<file path="config.mk">
export PLATFORM = asap7
export DESIGN_NAME = mem_array
export DESIGN_NICKNAME = d
export VERILOG_FILES = /design/src/rtl/mem_pkg.sv /design/src/rtl/mem_parity.sv /design/src/rtl/mem_array.sv
export SDC_FILE = /design/constraint.sdc
export NUM_CORES = 1
export LEC_CHECK = 0
export ABC_AREA = 0
export BUFFER_PORTS_ARGS = -buffer_cell BUFx2_ASAP7_75t_R
export CAP_MARGIN = 25
export CORE_ASPECT_RATIO = 1.25
export CORE_MARGIN = 3
export CORE_UTILIZATION = 45
export CORNER = TC
export CTS_CLUSTER_SIZE = 25
export DETAILED_ROUTE_END_ITERATION = 16
export GPL_TIMING_DRIVEN = 0
export PLACE_DENSITY_LB_ADDON = 0.12
export SLEW_MARGIN = 20
export SYNTH_ARGS = -nofsm -noshare
export SYNTH_HDL_FRONTEND = slang
export SYNTH_SLANG_ARGS = --single-unit
</file>
<file path="constraint.sdc">
# times in ps, capacitances in fF
create_clock -name clk -period 570 [get_ports clk]
set_input_delay 28.5 -clock clk [delete_from_list [all_inputs] [get_ports clk]]
set_output_delay 28.5 -clock clk [all_outputs]
set_load 5 [all_outputs]
</file>
<file path="src/rtl/mem_pkg.sv">
// Shared types and default geometry for the mem_array block.
package mem_pkg;

  localparam int DEF_ADDR_W = 4;
  localparam int DEF_DATA_W = 32;

  typedef enum logic {
    INIT = 1'b0,
    IDLE = 1'b1
  } state_t;

endpackage

</file>
<file path="src/rtl/mem_parity.sv">
// Per-byte even-parity generation for the write path and mismatch detection for the read path.
module mem_parity #(
  parameter int NB = 4
) (
  input  logic [NB-1:0][7:0] wr_data,
  input  logic [NB-1:0][7:0] rd_data,
  input  logic [NB-1:0]      rd_par,
  output logic [NB-1:0]      wr_par,
  output logic               rd_mismatch
);

  logic [NB-1:0] rd_calc;

  for (genvar i = 0; i < NB; i++) begin : g_lane
    // Stored bit makes data+parity carry an even number of ones.
    assign wr_par[i]  = ^wr_data[i];
    assign rd_calc[i] = ^rd_data[i];
  end

  assign rd_mismatch = |(rd_calc ^ rd_par);

endmodule

</file>
<file path="src/rtl/mem_array.sv">
// Byte-enable single-port memory with power-on zeroing sweep and collision flagging.
// Optional per-byte parity storage/check when MEM_PARITY_EN is defined.
module mem_array
  import mem_pkg::*;
#(
  parameter int ADDR_W = DEF_ADDR_W,
  parameter int DATA_W = DEF_DATA_W
) (
  input  logic                   clk,
  input  logic                   reset,
  input  logic [ADDR_W-1:0]      addr,
  input  logic                   wr_en,
  input  logic                   rd_en,
  input  logic [DATA_W/8-1:0]    be,
  input  logic [DATA_W-1:0]      wdata,
  output logic [DATA_W-1:0]      rdata,
  output logic                   rvalid,
  output logic                   busy,
  output logic                   err,
  output logic                   parity_err
);

  localparam int DEPTH = 1 << ADDR_W;
  localparam int NB    = DATA_W / 8;

  typedef logic [NB-1:0][7:0] word_t;

  state_t            state_q, state_d;
  logic [ADDR_W-1:0] ptr_q, ptr_d;

  always_ff @(posedge clk or negedge reset) begin
    if (!reset) begin
      state_q <= INIT;
      ptr_q   <= '0;
    end else begin
      state_q <= state_d;
      ptr_q   <= ptr_d;
    end
  end

  always_comb begin
    state_d = state_q;
    ptr_d   = ptr_q;
    case (state_q)
      INIT: begin
        ptr_d = ptr_q + 1'b1;
        if (ptr_q == {ADDR_W{1'b1}}) state_d = IDLE;
      end
      IDLE: ;
      default: state_d = INIT;
    endcase
  end

  assign busy = (state_q == INIT);

  logic wr_req, rd_fire, coll;
  assign wr_req  = !busy && wr_en && !rd_en;
  assign rd_fire = !busy && rd_en && !wr_en;
  assign coll    = !busy && wr_en && rd_en;

  // Single write port shared by the zeroing sweep and user writes.
  logic [NB-1:0]     mem_we;
  logic [ADDR_W-1:0] mem_waddr;
  word_t             mem_wdata;

  always_comb begin
    mem_we    = '0;
    mem_waddr = addr;
    mem_wdata = wdata;
    if (busy) begin
      mem_we    = '1;
      mem_waddr = ptr_q;
      mem_wdata = '0;
    end else if (wr_req) begin
      mem_we    = be;
    end
  end

  // Storage is intentionally not reset; only the sweep clears it.
  word_t mem_q [DEPTH];

  always_ff @(posedge clk) begin
    for (int i = 0; i < NB; i++)
      if (mem_we[i]) mem_q[mem_waddr][i] <= mem_wdata[i];
  end

  word_t rd_word;
  assign rd_word = mem_q[addr];

  logic [DATA_W-1:0] rdata_q;
  logic              rvalid_q, err_q;

  always_ff @(posedge clk or negedge reset) begin
    if (!reset) begin
      rdata_q  <= '0;
      rvalid_q <= 1'b0;
      err_q    <= 1'b0;
    end else begin
      if (rd_fire) rdata_q <= rd_word;
      rvalid_q <= rd_fire;
      err_q    <= coll;
    end
  end

  assign rdata  = rdata_q;
  assign rvalid = rvalid_q;
  assign err    = err_q;

`ifdef MEM_PARITY_EN
  logic [NB-1:0] par_q [DEPTH];
  logic [NB-1:0] wr_par;
  logic          rd_mismatch;
  logic          parity_err_q;

  mem_parity #(.NB(NB)) u_parity (
    .wr_data     (mem_wdata),
    .rd_data     (rd_word),
    .rd_par      (par_q[addr]),
    .wr_par      (wr_par),
    .rd_mismatch (rd_mismatch)
  );

  always_ff @(posedge clk) begin
    for (int i = 0; i < NB; i++)
      if (mem_we[i]) par_q[mem_waddr][i] <= wr_par[i];
  end

  always_ff @(posedge clk or negedge reset) begin
    if (!reset) parity_err_q <= 1'b0;
    else        parity_err_q <= rd_fire && rd_mismatch;
  end

  assign parity_err = parity_err_q;
`else
  assign parity_err = 1'b0;
`endif

endmodule

</file>
# Yosys cells after proc, flatten, opt, wreduce, memory -nomap -nowiden

Memory sizes are Yosys's and may differ from the RTL's. A register that Yosys moved wholly into a read port is not among the register bits.
Index checks and enable logic that the tools add are counted.

Flip-flop bits (word level): 7
Memory bits (writable): 512
Output and inout bits: 36
Memories: 1

Memory list:

| memory | words | bits a word | rd ports | clocked after Yosys merged registers in | wr ports | RTL line        | RTL |
|---|---|---|---|---|---|---|---|
| mem_q  | 16    | 32          | 1        | 1                                       | 1        | mem_array.sv:80 | `word_t mem_q [DEPTH];` |

Add/subtract/negate cells: 1
Eq/ne operators: 1
Mux-type cells: 14
Bitwise operators: 1
Reductions and logical operators: 8

Operators by type and width:

| operator                                     | count |
|---|---|
| 2-to-1 mux 32 bit                            | 1 |
| 2-to-1 mux 4 bit                             | 3 |
| 2-to-1 mux 1 bit                             | 10 |
| logical AND 1 bit                            | 5 |
| adder 4 x 1 -> 4 bit (second input constant) | 1 |
| equality test 4 bit (second input constant)  | 1 |
| zero test 1 bit                              | 3 |
| inverter 1 bit                               | 1 |

# Logic depth before layout (Yosys ltp)

Gate-level depths: netlist of the first run.

Depth in word-level cells: 6
Mapped depth: 9
Mapped depth without buffers: 6

# Worst setup path before layout of the first run

No wires, ideal clock.

Path type: register to register
From: register state_q
To: memory mem_q[15][13] (netlist name)
Arrival time: 313.9 ps
Setup slack: 238.1 ps
Stages on the path, launching flop included: 9
Path buffers: 3
Clock period less this slack: 331.9 ps
Cell sequence: DFFASRHQNx1 > INVx2 > BUFx3 > OA31x2 > AO221x1 > BUFx3 > BUFx3 > NAND2x1 > OA21x2

Word-level cells in the longest chain between the ends: 6
Elaborated cells between the ends (all ways): 8
Those cells by class: mux: 6; reduce/logical: 2

RTL lines:

| element                                | RTL line        | RTL |
|---|---|---|
| start: declaration                     | mem_array.sv:28 | `state_t state_q, state_d;` |
| start signal: assignment               | mem_array.sv:36 | `state_q <= state_d;` |
| logical AND 1 bit (2 in a row)         | mem_array.sv:57 | `assign wr_req = !busy && wr_en && !rd_en;` |
| 2-to-1 mux 4 bit                       | mem_array.sv:74 | `end else if (wr_req) begin` |
| 2-to-1 mux 4 bit                       | mem_array.sv:70 | `if (busy) begin` |
| 2-to-1 mux 1 bit                       | mem_array.sv:84 | `if (mem_we[i]) mem_q[mem_waddr][i] <= mem_wdata[i];` |
| 2-to-1 mux 1 bit (not written as such) | mem_array.sv:84 |  |
| end: declaration                       | mem_array.sv:80 |  |

Several ways; a longest one is shown, not always the timed one.

# Worst setup path in the final report of the first run

From: register state_q
To: memory mem_q[15][22] (netlist name)

The elaborated chain is that of the path after synthesis.

==> results.tsv, run 1 <==
stage	metric	value	unit
run_status	status	completed	
timing	period_share	0.6624	
layout	synthToLayoutAreaGrowth	9.174	%
critical_path	worst_path_largest_cell_delay	83	ps
layout	antenna_cells	0	
layout	final_core_util	0.4973	
placed_design	hpwl	8540	um
logic_synthesis	ys_seq_area_frac	0.4325	
detailed_routing	via_count	28070	
timing	max_freq	2649	MHz
timing	skew	11.30	ps
clocking	clock_sinks	551	
critical_path	start_kind	flop	
timing	post-route-min-period	377.5	ps
power	vdd_drop_max	0.002561	V
clocking	clockBufferDepth	3	
logic_synthesis	synth_comb_area_leader	compound AO/OA/AOI/OAI gates	
run	maxCapViolations	0	
global_route	gr-total-overflow	0	
critical_path	cp_cell_sequence	INVx2 -> BUFx3 -> OA31x2 -> AO221x1 -> BUFx3 -> BUFx3 -> NAND2x1 -> OA21x2	
global_route	grt_max_degree	26	
logic_synthesis	synth_top_cell_area_share	0.3935	
detailed_routing	drt-total-wl	12000	um
floorplan	start_util	0.4555	
critical_path	cp-end-kind	flop	
timing	setup_slack	192.5	ps
floorplan	ioPinCount	80	
logic_synthesis	synth.cell_area	379.4	sq um
clocking	clk_latency	105	ps
placed_design	place.gp.congestion	0.6629	
logic_synthesis	synth_ff_type	DFFHQNx1	
detailed_routing	avgViaCountPerCell	8.244	
critical_path	cp_slowest_cell	DFFASRHQNx1	
critical_path	worstPathRequired	657	ps
global_route	grt_pass1_vias	24190	
clocking	postCtsSetupRepairBufs	0	
global_route	grt_pass1_wl	16480	um
floorplan	core	832.8	sq um
layout	final_area	414.2	sq um
critical_path	worstSetupPathType	reg2reg	
layout	fillers	4186	
critical_path	worstPathArrival	465	ps
timing	maxSlewViolCount	0	
timing	hold_viol	0	
power	power_leakage	377.1	nW
detailed_routing	antenna_left	0	
logic_synthesis	syn_inst	2851	
clocking	clk_pin_slew	22	ps
clocking	ctsResizeCount	0	
worst_hold_path	hp-class	in2reg	
logic_synthesis	synth_xor_xnor_area_share	0.001268	
placed_design	port_buffers	76	
floorplan	dieArea	1230	sq um
placed_design	dpl_cell_area	395.3	sq um
detailed_routing	drc_errors	0	
logic_synthesis	synth_seq_cells	551	
timing	rsz0062_at_grt	no	
floorplan	die_h	38.46	um
floorplan	rows	119	
critical_path	cp_common_cell	BUFx3	
timing	setup_tns	0	ps
layout	finalNetCount	3129	
logic_synthesis	syn_area_per_cell	0.1331	sq um
logic_synthesis	synthSimpleGateAreaFrac	0.2317	
timing	fin_hold_ws	6.072	ps
clocking	cts_root_buf	BUFx8	
logic_synthesis	synthArstFlopShare	0.07078	
placed_design	dp.cells	3263	
logic_synthesis	ys.warnings.count	1	
clocking	cts_hold_buf	89	
placed_design	pre_cts_slack	204.3	ps
critical_path	crit_path_max_fanout	10	
clocking	cts_buffers	29	
logic_synthesis	synth_top_area_cell	DFFHQNx1	
power	total_power	2.838	mW
logic_synthesis	synth.distinct_cells	41	
critical_path	critPathBufInv	4	
detailed_routing	drt_iter0_drc	657	
clocking	cts_tree	built	
logic_synthesis	synth_compound_area_frac	0.2466	
detailed_routing	firstDrtPassIters	4	
layout	instances_no_fill	3405	
detailed_routing	avgRoutedWirePerCell	3.524	um
logic_synthesis	synthAdderAreaFrac	0	
critical_path	path_delay_family	buffers and inverters	
global_route	grt.total_usage	0.1118	
power	power_density	6853	nW/um^2
timing	worst_pin_slew	162.7	ps
logic_synthesis	synth_area_leaders	DFFHQNx1, NAND2x1, AO21x1, NOR2x1, OA21x2	
timing	setup_viol	0	
layout	layout-drive-gt1-share	0.3276	
clocking	cts-htree-levels	1	
floorplan	die_w	31.97	um
timing	maxSlewHeadroom	0.4914	
-- layout make-up --
cell class | count | area (sq um) | share of cell area
multi-input combinational | 1887 | 181.9 | 0.4393
sequential | 551 | 164.1 | 0.3962
inverter | 147 | 6.532 | 0.01577
timing repair buffer | 165 | 12.03 | 0.02904
clock buffer | 47 | 11.87 | 0.02865
clock inverter | 6 | 0.5540 | 0.001338
buffer | 264 | 26.73 | 0.06453
tie | 40 | 1.750 | 0.004224
tap | 298 | 8.690 | 0.02098
-- per-layer routing --
| metal | wire [um] | track usage | vias to the layer above |
|---|---|---|---|
| M7 | 0 | 0 | - |
| M6 | 19 | 0 | 0 |
| M5 | 473 | 0.02759 | 14 |
| M4 | 1375 | 0.03232 | 272 |
| M3 | 6005 | 0.2432 | 2058 |
| M2 | 4127 | 0.2362 | 15728 |
| M1 | - | - | 9998 |
-- registers in the layout (all words and copies together), names as in the netlist --
register	cells
mem_q	512
rdata	32
ptr_q	4
err	1
rvalid	1
state_q	1
-- final timing paths --
check	start	to	slack (ps)	cells past startpoint
max reg2reg	state_q	mem_q[15][22]	192	8
max	state_q	mem_q[15][22]	192	8
min reg2reg	mem_q[0][8]	mem_q[0][8]	55	1
max in group asynchronous	reset	rdata[27]	451	8
min in group asynchronous	reset	err	10	7
min	wdata[7]	mem_q[10][7]	6	5
-- tightest hold or removal path, delay by kind of cell --
| family | cells | cell delay [ps] |
|---|---|---|
| compound gates | 1 | 23 |
| simple gates | 1 | 25 |
| buf+inv | 3 | 49 |
-- cells in the mapped netlist, types with 20 or more instances --
master,n
DFFHQNx1,512
AO21x1,360
AND2x2,102
AND4x1,24
BUFx3,65
OA21x2,222
OA211x2,130
OR4x1,24
BUFx6f,58
AND3x1,20
DFFASRHQNx1,39
AO32x1,56
NOR2x1,292
INVx1,143
AOI21x1,34
AO33x2,23
BUFx2,115
OR3x1,38
NAND2x1,474
-- logic make-up (layout without fill, tap and decap cells) --
| kind of cell | count (synthesis) | in the layout |
|---|---|---|
| AND/OR/NAND/NOR | 994 | 994 |
| other | 2 | 40 |
| buffers and inverters | 411 | 629 |
| XOR/XNOR | 3 | 3 |
| AO/OA/AOI/OAI | 890 | 890 |
| flip-flops | 551 | 551 |
-- power breakdown --
part           switching (mW)  internal (mW)  total, mW
clock network           0.414          0.438      0.851
logic                   0.258          0.284      0.542
registers               0.102           1.34       1.44
-- cells in the final DEF (no fill, tap or decap), types with 11 or more instances in the layout --
| cell type | synthesis | routed |
|---|---|---|
| DFFHQNx1 | 512 | 512 |
| NAND2x1 | 474 | 474 |
| AO21x1 | 360 | 360 |
| NOR2x1 | 292 | 292 |
| BUFx2 | 115 | 284 |
| OA21x2 | 222 | 222 |
| INVx1 | 143 | 143 |
| OA211x2 | 130 | 130 |
| AND2x2 | 102 | 102 |
| BUFx3 | 65 | 65 |
| BUFx6f | 58 | 58 |
| AO32x1 | 56 | 56 |
| DFFASRHQNx1 | 39 | 39 |
| TIEHIx1 | 1 | 39 |
| OR3x1 | 38 | 38 |
| AOI21x1 | 34 | 34 |
| BUFx16f | 0 | 26 |
| BUFx4f | 18 | 25 |
| OR4x1 | 24 | 24 |
| AND4x1 | 24 | 24 |
| AO33x2 | 23 | 23 |
| AND3x1 | 20 | 20 |
| AOI22x1 | 15 | 15 |
| OR2x2 | 14 | 14 |
| AO211x2 | 12 | 12 |
| AO21x2 | 11 | 11 |
No activity file was read; power rests on OpenSTA's default activity.
==> run 2, diff against run 1 <==
- ABC_AREA: 0 -> 1
- clock period: 570 -> 360 ps (I/O delays scaled with it)
==> run 2 against run 1 <==
  * Register-to-register slack lost 190 ps
  * Sequential share of layout area shrank 6.3 points
  * Clock skew grew 2.5 ps
  * Critical path type unchanged
  * Total power grew 68%
  * Worst setup slack lost 190 ps
  * Maximum frequency grew 5.8%
  * Count of clock-buffer cells in the layout grew 4
  * Die area grew 15%
  * Critical endpoint is now mem_q[2][11]
  * Global-route usage grew 1.6 points
==> results.tsv, run 2 <==
stage	metric	value	unit	change
placed_design	port_buffers	74		was 76
clocking	cts_root_buf	BUFx8		unchanged
timing	post-route-min-period	356.8	ps	was 377.5 ps
logic_synthesis	ys_seq_area_frac	0.3652		was 0.4325
timing	max_freq	2803	MHz	was 2649 MHz
critical_path	worstPathRequired	448	ps	was 657 ps
floorplan	rows	129		was 119
detailed_routing	drc_errors	0		unchanged
critical_path	cp-end-kind	flop		unchanged
layout	multi_input_area	237.5	sq um	was 181.9 sq um
logic_synthesis	synthArstFlopShare	0.07078		unchanged
power	vdd_drop_max	0.005291	V	was 0.002561 V
placed_design	place.gp.congestion	0.6307		was 0.6629
timing	skew	13.85	ps	was 11.30 ps
detailed_routing	drt-total-wl	15610	um	was 12,000 um
floorplan	die_h	41.33	um	was 38.46 um
logic_synthesis	synth_area_leaders	DFFHQNx1, OAI21x1, NAND2x1, AOI21x1, INVx1		was DFFHQNx1, NAND2x1, AO21x1, NOR2x1, OA21x2
clocking	cts-htree-levels	1		unchanged
global_route	grt_pass1_vias	28116		was 24,190
power	power_density	9697	nW/um^2	was 6853 nW/um^2
critical_path	worstPathArrival	444	ps	was 465 ps
power	power_leakage	416.6	nW	was 377.1 nW
clocking	cts_buffers	31		was 29
detailed_routing	avgViaCountPerCell	8.136		was 8.244
logic_synthesis	synth_ff_type	DFFHQNx1		unchanged
critical_path	crit_path_max_fanout	10		unchanged
floorplan	die_w	34.26	um	was 31.97 um
layout	largest_reg_flops	512		unchanged
run_status	status	completed		unchanged
layout	fillers	5322		was 4,186
global_route	grt_max_degree	25		was 26
detailed_routing	via_count	34048		was 28,070
logic_synthesis	syn_area_per_cell	0.1258	sq um	was 0.1331 sq um
layout	seqCellArea	164.1	sq um	unchanged
timing	setup_viol	0		unchanged
clocking	clk_pin_slew	18	ps	was 22 ps
logic_synthesis	yosysMostFrequentCell	OAI21x1		was DFFHQNx1
critical_path	worstSetupPathType	reg2reg		unchanged
timing	maxSlewHeadroom	0.5933		was 0.4914
logic_synthesis	synth_top_cell_area_share	0.3323		was 0.3935
global_route	grt_pass1_wl	21000	um	was 16,480 um
floorplan	ioPinCount	80		unchanged
detailed_routing	antenna_left	0		unchanged
clocking	cts_tree	built		unchanged
run	maxCapViolations	0		unchanged
floorplan	core	981.8	sq um	was 832.8 sq um
layout	antenna_cells	0		unchanged
layout	synthToLayoutAreaGrowth	9.504	%	was 9.174%
detailed_routing	avgRoutedWirePerCell	3.730	um	was 3.524 um
global_route	gr-total-overflow	0		unchanged
logic_synthesis	ys.warnings.count	1		unchanged
layout	layout-drive-gt1-share	0.1869		was 0.3276
timing	hold_viol	0		unchanged
layout	finalNetCount	3882		was 3,129
placed_design	hpwl	11030	um	was 8540 um
logic_synthesis	synth_seq_cells	551		unchanged
detailed_routing	drt_iter0_drc	465		was 657
clocking	clock_sinks	551		unchanged
layout	regMostFlops	mem_q		unchanged
timing	worst_pin_slew	130.1	ps	was 162.7 ps
global_route	grt.total_usage	0.1280		was 0.1118
clocking	clk_latency	112	ps	was 105 ps
timing	rsz0062_at_grt	yes		was no
layout	instances_no_fill	4185		was 3,405
worst_hold_path	hp-class	in2reg		unchanged
clocking	clockBufferDepth	3		unchanged
logic_synthesis	synth_top_area_cell	DFFHQNx1		unchanged
floorplan	dieArea	1416	sq um	was 1230 sq um
layout	mostFrequentLayoutCell	OAI21x1		was DFFHQNx1
detailed_routing	firstDrtPassIters	4		unchanged
logic_synthesis	synth.distinct_cells	27		was 41
logic_synthesis	synth.cell_area	449.3	sq um	was 379.4 sq um
logic_synthesis	synth_commonest_cells	OAI21x1, INVx1, DFFHQNx1, NAND2x1, AOI21x1		was DFFHQNx1, NAND2x1, AO21x1, NOR2x1, OA21x2
timing	period_share	0.9911		was 0.6624
floorplan	start_util	0.4577		was 0.4555
layout	final_cell_mix	OAI21x1, INVx1, DFFHQNx1		was DFFHQNx1, NAND2x1, AO21x1
logic_synthesis	syn_inst	3571		was 2,851
timing	maxSlewViolCount	0		unchanged
timing	setup_tns	0	ps	unchanged
placed_design	dp.cells	4008		was 3,263
critical_path	start_kind	flop		unchanged
## run 2: where the power goes
group | leakage (nW) | switching, mW | internal (mW)
registers | 121 | 0.0592 | 2.06
logic | 271 | 0.722 | 0.320
clock network | 24.3 | 0.706 | 0.900
total | 417 | 1.49 | 3.28
## run 2: cell type report
| class | instances | share of cell area |
|---|---|---|
| buffer | 262 | 0.04220 |
| clock buffer | 51 | 0.03046 |
| clock inverter | 6 | 0.001778 |
| inverter | 610 | 0.05601 |
| multi-input combinational | 2146 | 0.4828 |
| sequential | 551 | 0.3335 |
| tap | 323 | 0.01914 |
| tie | 40 | 0.003556 |
| timing repair buffer | 196 | 0.03061 |
## run 2: routing by layer
layer	GRT usage	share of wire	routed length [um]
M2	0.2756	0.35	5541
M3	0.2701	0.49	7681
M4	0.04106	0.11	1748
M5	0.02774	0.035	549
M6	0.001541	0.0020	31
M7	0.004225	0.0038	60
## run 2: what timing repair did
| item | in CTS | in global routing |
|---|---|---|
| gates cloned | 0 | 0 |
| endpoints found under the hold margin | 240 | 0 |
| hold buffers | 113 | 0 |
| resized for setup | 10 | 19 |
| endpoints found under the setup margin | 328 | 129 |
| setup buffers | 0 | 7 |
| pin swaps | 1 | 6 |
## run 2: worst paths after layout
check	to	startpoint	slack (ps)	depth (start not counted)
min in group asynchronous	rdata[22]	reset	9	7
max	mem_q[2][11]	state_q	3	8
min reg2reg	mem_q[11][1]	mem_q[11][1]	60	3
max reg2reg	mem_q[2][11]	state_q	3	8
min	mem_q[0][4]	wdata[4]	8	6
max in group asynchronous	rdata[3]	reset	306	7
## run 2: cell families after synthesis
kind of cell | synth area share
compound gates | 0.3972
buf+inv | 0.1065
simple gates | 0.1295
flops | 0.3652
xor+xnor | 0.001428
other cells | 0.0001947
## run 2: worst max-delay path, stage by stage (launching register included)
cell and delay, ps:
DFFASRHQNx1 64, BUFx6f 28, BUFx12f 22, AOI21x1 41
NOR2x2 41, NAND2x2 40, BUFx2 55, OAI21x1 21
OAI21x1 10
## run 2: metrics by stage
step	util	cell area (sq um)	power, mW	setup WS (ps)	hold WS (ps)
6_report	0.5012	492.0	4.771	3.221	8.080
3_3_place_gp	0.4744	465.8	3.190	-30.36	39.48
3_5_place_dp	0.4750	466.4	3.199	-31.77	25.71
5_1_grt	0.5012	492.0	4.864	-2.062	6.182
4_1_cts	0.4998	490.7	4.761	0.1602	4.191
2_1_floorplan	-	451.0	3.015	32.61	-3.163
==> run 3, diff against run 2 <==
- PLACE_DENSITY: not set -> 0.69
- PLACE_DENSITY_LB_ADDON: 0.12 -> not set
==> run 3 against run 2 <==
  * The run now ends with setup timing unresolved
  * Via count grew 0.76%
  * Critical path depth grew 1
  * Global-route usage shrank 0.73 points
  * Count of clock-buffer cells in the layout shrank 5
  * Flip-flop and latch count is the same
  * Maximum frequency shrank 2.1%
  * Non-clock buffer count grew 8
  * Clock skew grew 0.77 ps
  * Critical endpoint is now mem_q[9][1]
  * Highest routed layer unchanged
==> results.tsv, run 3 (same netlist as run 2, synthesis figures left out) <==
stage	metric	value	unit	change
clocking	cts_tree	built		unchanged
layout	antenna_cells	0		unchanged
critical_path	crit_path_max_fanout	10		unchanged
power	vdd_drop_max	0.006022	V	was 0.005291 V
detailed_routing	antenna_left	0		unchanged
critical_path	cp_cell_sequence	BUFx6f -> BUFx12f -> AOI21x1 -> INVx3 -> AND2x2 -> NAND2x1 -> BUFx3 -> OAI21x1 -> OAI21x1		was BUFx6f -> BUFx12f -> AOI21x1 -> NOR2x2 -> NAND2x2 -> BUFx2 -> OAI21x1 -> OAI21x1
floorplan	ioPinCount	80		unchanged
floorplan	core	981.8	sq um	unchanged
detailed_routing	avgRoutedWirePerCell	3.511	um	was 3.730 um
detailed_routing	m2_length	4862	um	was 5541 um
clocking	clk_latency	111	ps	was 112 ps
global_route	gr-total-overflow	0		unchanged
layout	finalNetCount	3889		was 3,882
timing	setup_viol	23		was 0
timing	maxSlewViolCount	0		unchanged
detailed_routing	avgViaCountPerCell	8.184		was 8.136
timing	hold_viol	0		unchanged
critical_path	cp_common_cell	OAI21x1		unchanged
timing	maxSlewHeadroom	0.6029		was 0.5933
clocking	cts-htree-levels	1		unchanged
critical_path	worst_path_largest_cell_delay	65	ps	was 64 ps
detailed_routing	via_count	34306		was 34,048
worst_hold_path	whs_path_depth	7		was 6
floorplan	die_h	41.33	um	unchanged
timing	setup_tns	-45.82	ps	was 0 ps
power	power_leakage	413.4	nW	was 416.6 nW
layout	final_area	489.8	sq um	was 492.0 sq um
run_status	violations	setup timing		
timing	skew	14.61	ps	was 13.85 ps
placed_design	place.gp.congestion	0.6413		was 0.6307
layout	synthToLayoutAreaGrowth	9.005	%	was 9.504%
critical_path	cp_slowest_cell	DFFASRHQNx1		unchanged
detailed_routing	drc_errors	0		unchanged
detailed_routing	firstDrtPassIters	5		was 4
power	power_density	9317	nW/um^2	was 9697 nW/um^2
clocking	clk_pin_slew	23	ps	was 18 ps
critical_path	worstPathRequired	447	ps	was 448 ps
clocking	clock_sinks	551		unchanged
timing	max_freq	2745	MHz	was 2803 MHz
global_route	grt_max_degree	25		unchanged
clocking	cts_buffers	30		was 31
timing	setup_slack	-4.274	ps	was 3.221 ps
timing	period_share	1.012		was 0.9911
run	maxCapViolations	0		unchanged
floorplan	die_w	34.26	um	unchanged
critical_path	cp.depth	9		was 8
global_route	grt_pass1_wl	20110	um	was 21,000 um
detailed_routing	wl_m3	7361	um	was 7681 um
floorplan	rows	129		unchanged
placed_design	hpwl	10510	um	was 11,030 um
critical_path	worstSetupPathType	reg2reg		unchanged
layout	mostFrequentLayoutCell	OAI21x1		unchanged
run_status	status	complete, but fails checks		was completed
worst_hold_path	hp-class	in2reg		unchanged
placed_design	dpl_cell_area	466.3	sq um	was 466.4 sq um
layout	layout-drive-gt1-share	0.1879		was 0.1869
critical_path	start_kind	flop		unchanged
floorplan	dieArea	1416	sq um	unchanged
critical_path	r2r_cells	9		was 8
layout	regMostFlops	mem_q		unchanged
clocking	clockBufferDepth	3		unchanged
critical_path	cp-end-kind	flop		unchanged
global_route	grt.total_usage	0.1207		was 0.1280
detailed_routing	drt-total-wl	14720	um	was 15,610 um
timing	worst_pin_slew	127.1	ps	was 130.1 ps
detailed_routing	dr_wl_m4	2051	um	was 1748 um
detailed_routing	drt_iter0_drc	484		was 465
timing	rsz0062_at_grt	yes		unchanged
clocking	cts_root_buf	BUFx8		unchanged
critical_path	path_delay_family	buffers and inverters		unchanged
critical_path	critPathBufInv	4		was 3
layout	largest_reg_flops	512		unchanged
global_route	grt_pass1_vias	28270		was 28,116
critical_path	worstPathArrival	451	ps	was 444 ps
floorplan	start_util	0.4577		unchanged
placed_design	port_buffers	74		unchanged
layout	final_cell_mix	OAI21x1, INVx1, DFFHQNx1		unchanged
timing	post-route-min-period	364.3	ps	was 356.8 ps
run 3: cell types whose count changed in the layout (fill, tap and decap cells not counted), sizes merged:
cell | previous run | this run
CKINVDC | 1 | 0
BUF | 509 | 512
INV | 615 | 620
run 3: worst min-delay path, cell delays in order:
cell and delay, ps:
BUFx2 15, BUFx2 17, BUFx2 17, AND2x2 19, INVx2 9, BUFx2 31, OAI21x1 12
run 3: per-stage QoR:
step	instances	setup slack, ps	total power [mW]	util	hold slack [ps]
2_1_floorplan	3609	32.61	3.015	-	-3.163
3_3_place_gp	4006	-55.70	3.180	0.4744	39.81
3_5_place_dp	4008	-58.18	3.191	0.4749	33.43
4_1_cts	4180	0.6394	4.546	0.4969	2.856
5_1_grt	4192	-5.932	4.652	0.4989	5.748
6_report	4192	-4.274	4.563	0.4989	8.701
run 3: layout make-up:
cell class | instances | area, sq um
Clock inverter | 10 | 0.8456
Multi-Input combinational cell | 2146 | 237.4
Sequential cell | 551 | 164.1
Tap cell | 323 | 9.419
Clock buffer | 46 | 12.13
Tie cell | 40 | 1.750
Timing Repair Buffer | 204 | 15.37
Inverter | 610 | 27.60
Buffer | 262 | 21.17
Fill cell | 5258 | 492.0
run 3: power breakdown:
part	internal, mW	total [mW]	switching [mW]
sequential	2.06	2.12	0.0604
combinational	0.322	1.04	0.716
clock	0.720	1.40	0.681
run 3: path summary, 6_finish.rpt:
path                                    from             to  slack, ps
worst min-delay path               wdata[24]  mem_q[15][24]          9
worst max-delay path                 state_q    mem_q[9][1]         -4
worst min register to register  mem_q[4][28]   mem_q[4][28]         61
max in group asynchronous              reset      rdata[18]        265
worst max register to register       state_q    mem_q[9][1]         -4
min in group asynchronous              reset      rdata[15]         13
run 3: what timing repair did:
item                                   4_1_cts  5_1_grt
pin swaps                                    0       17
setup endpoints to repair                  324      264
hold buffers                               116        0
setup buffers                                0       12
endpoints found under the hold margin      241        0
resized for setup                            9       47
run 3: metal layers:
layer	GRT usage	share of wire
M2	0.2588	0.33
M6	0	0.0016
M7	0	0.00075
M4	0.04082	0.14
M5	0.02392	0.028
M3	0.2584	0.50
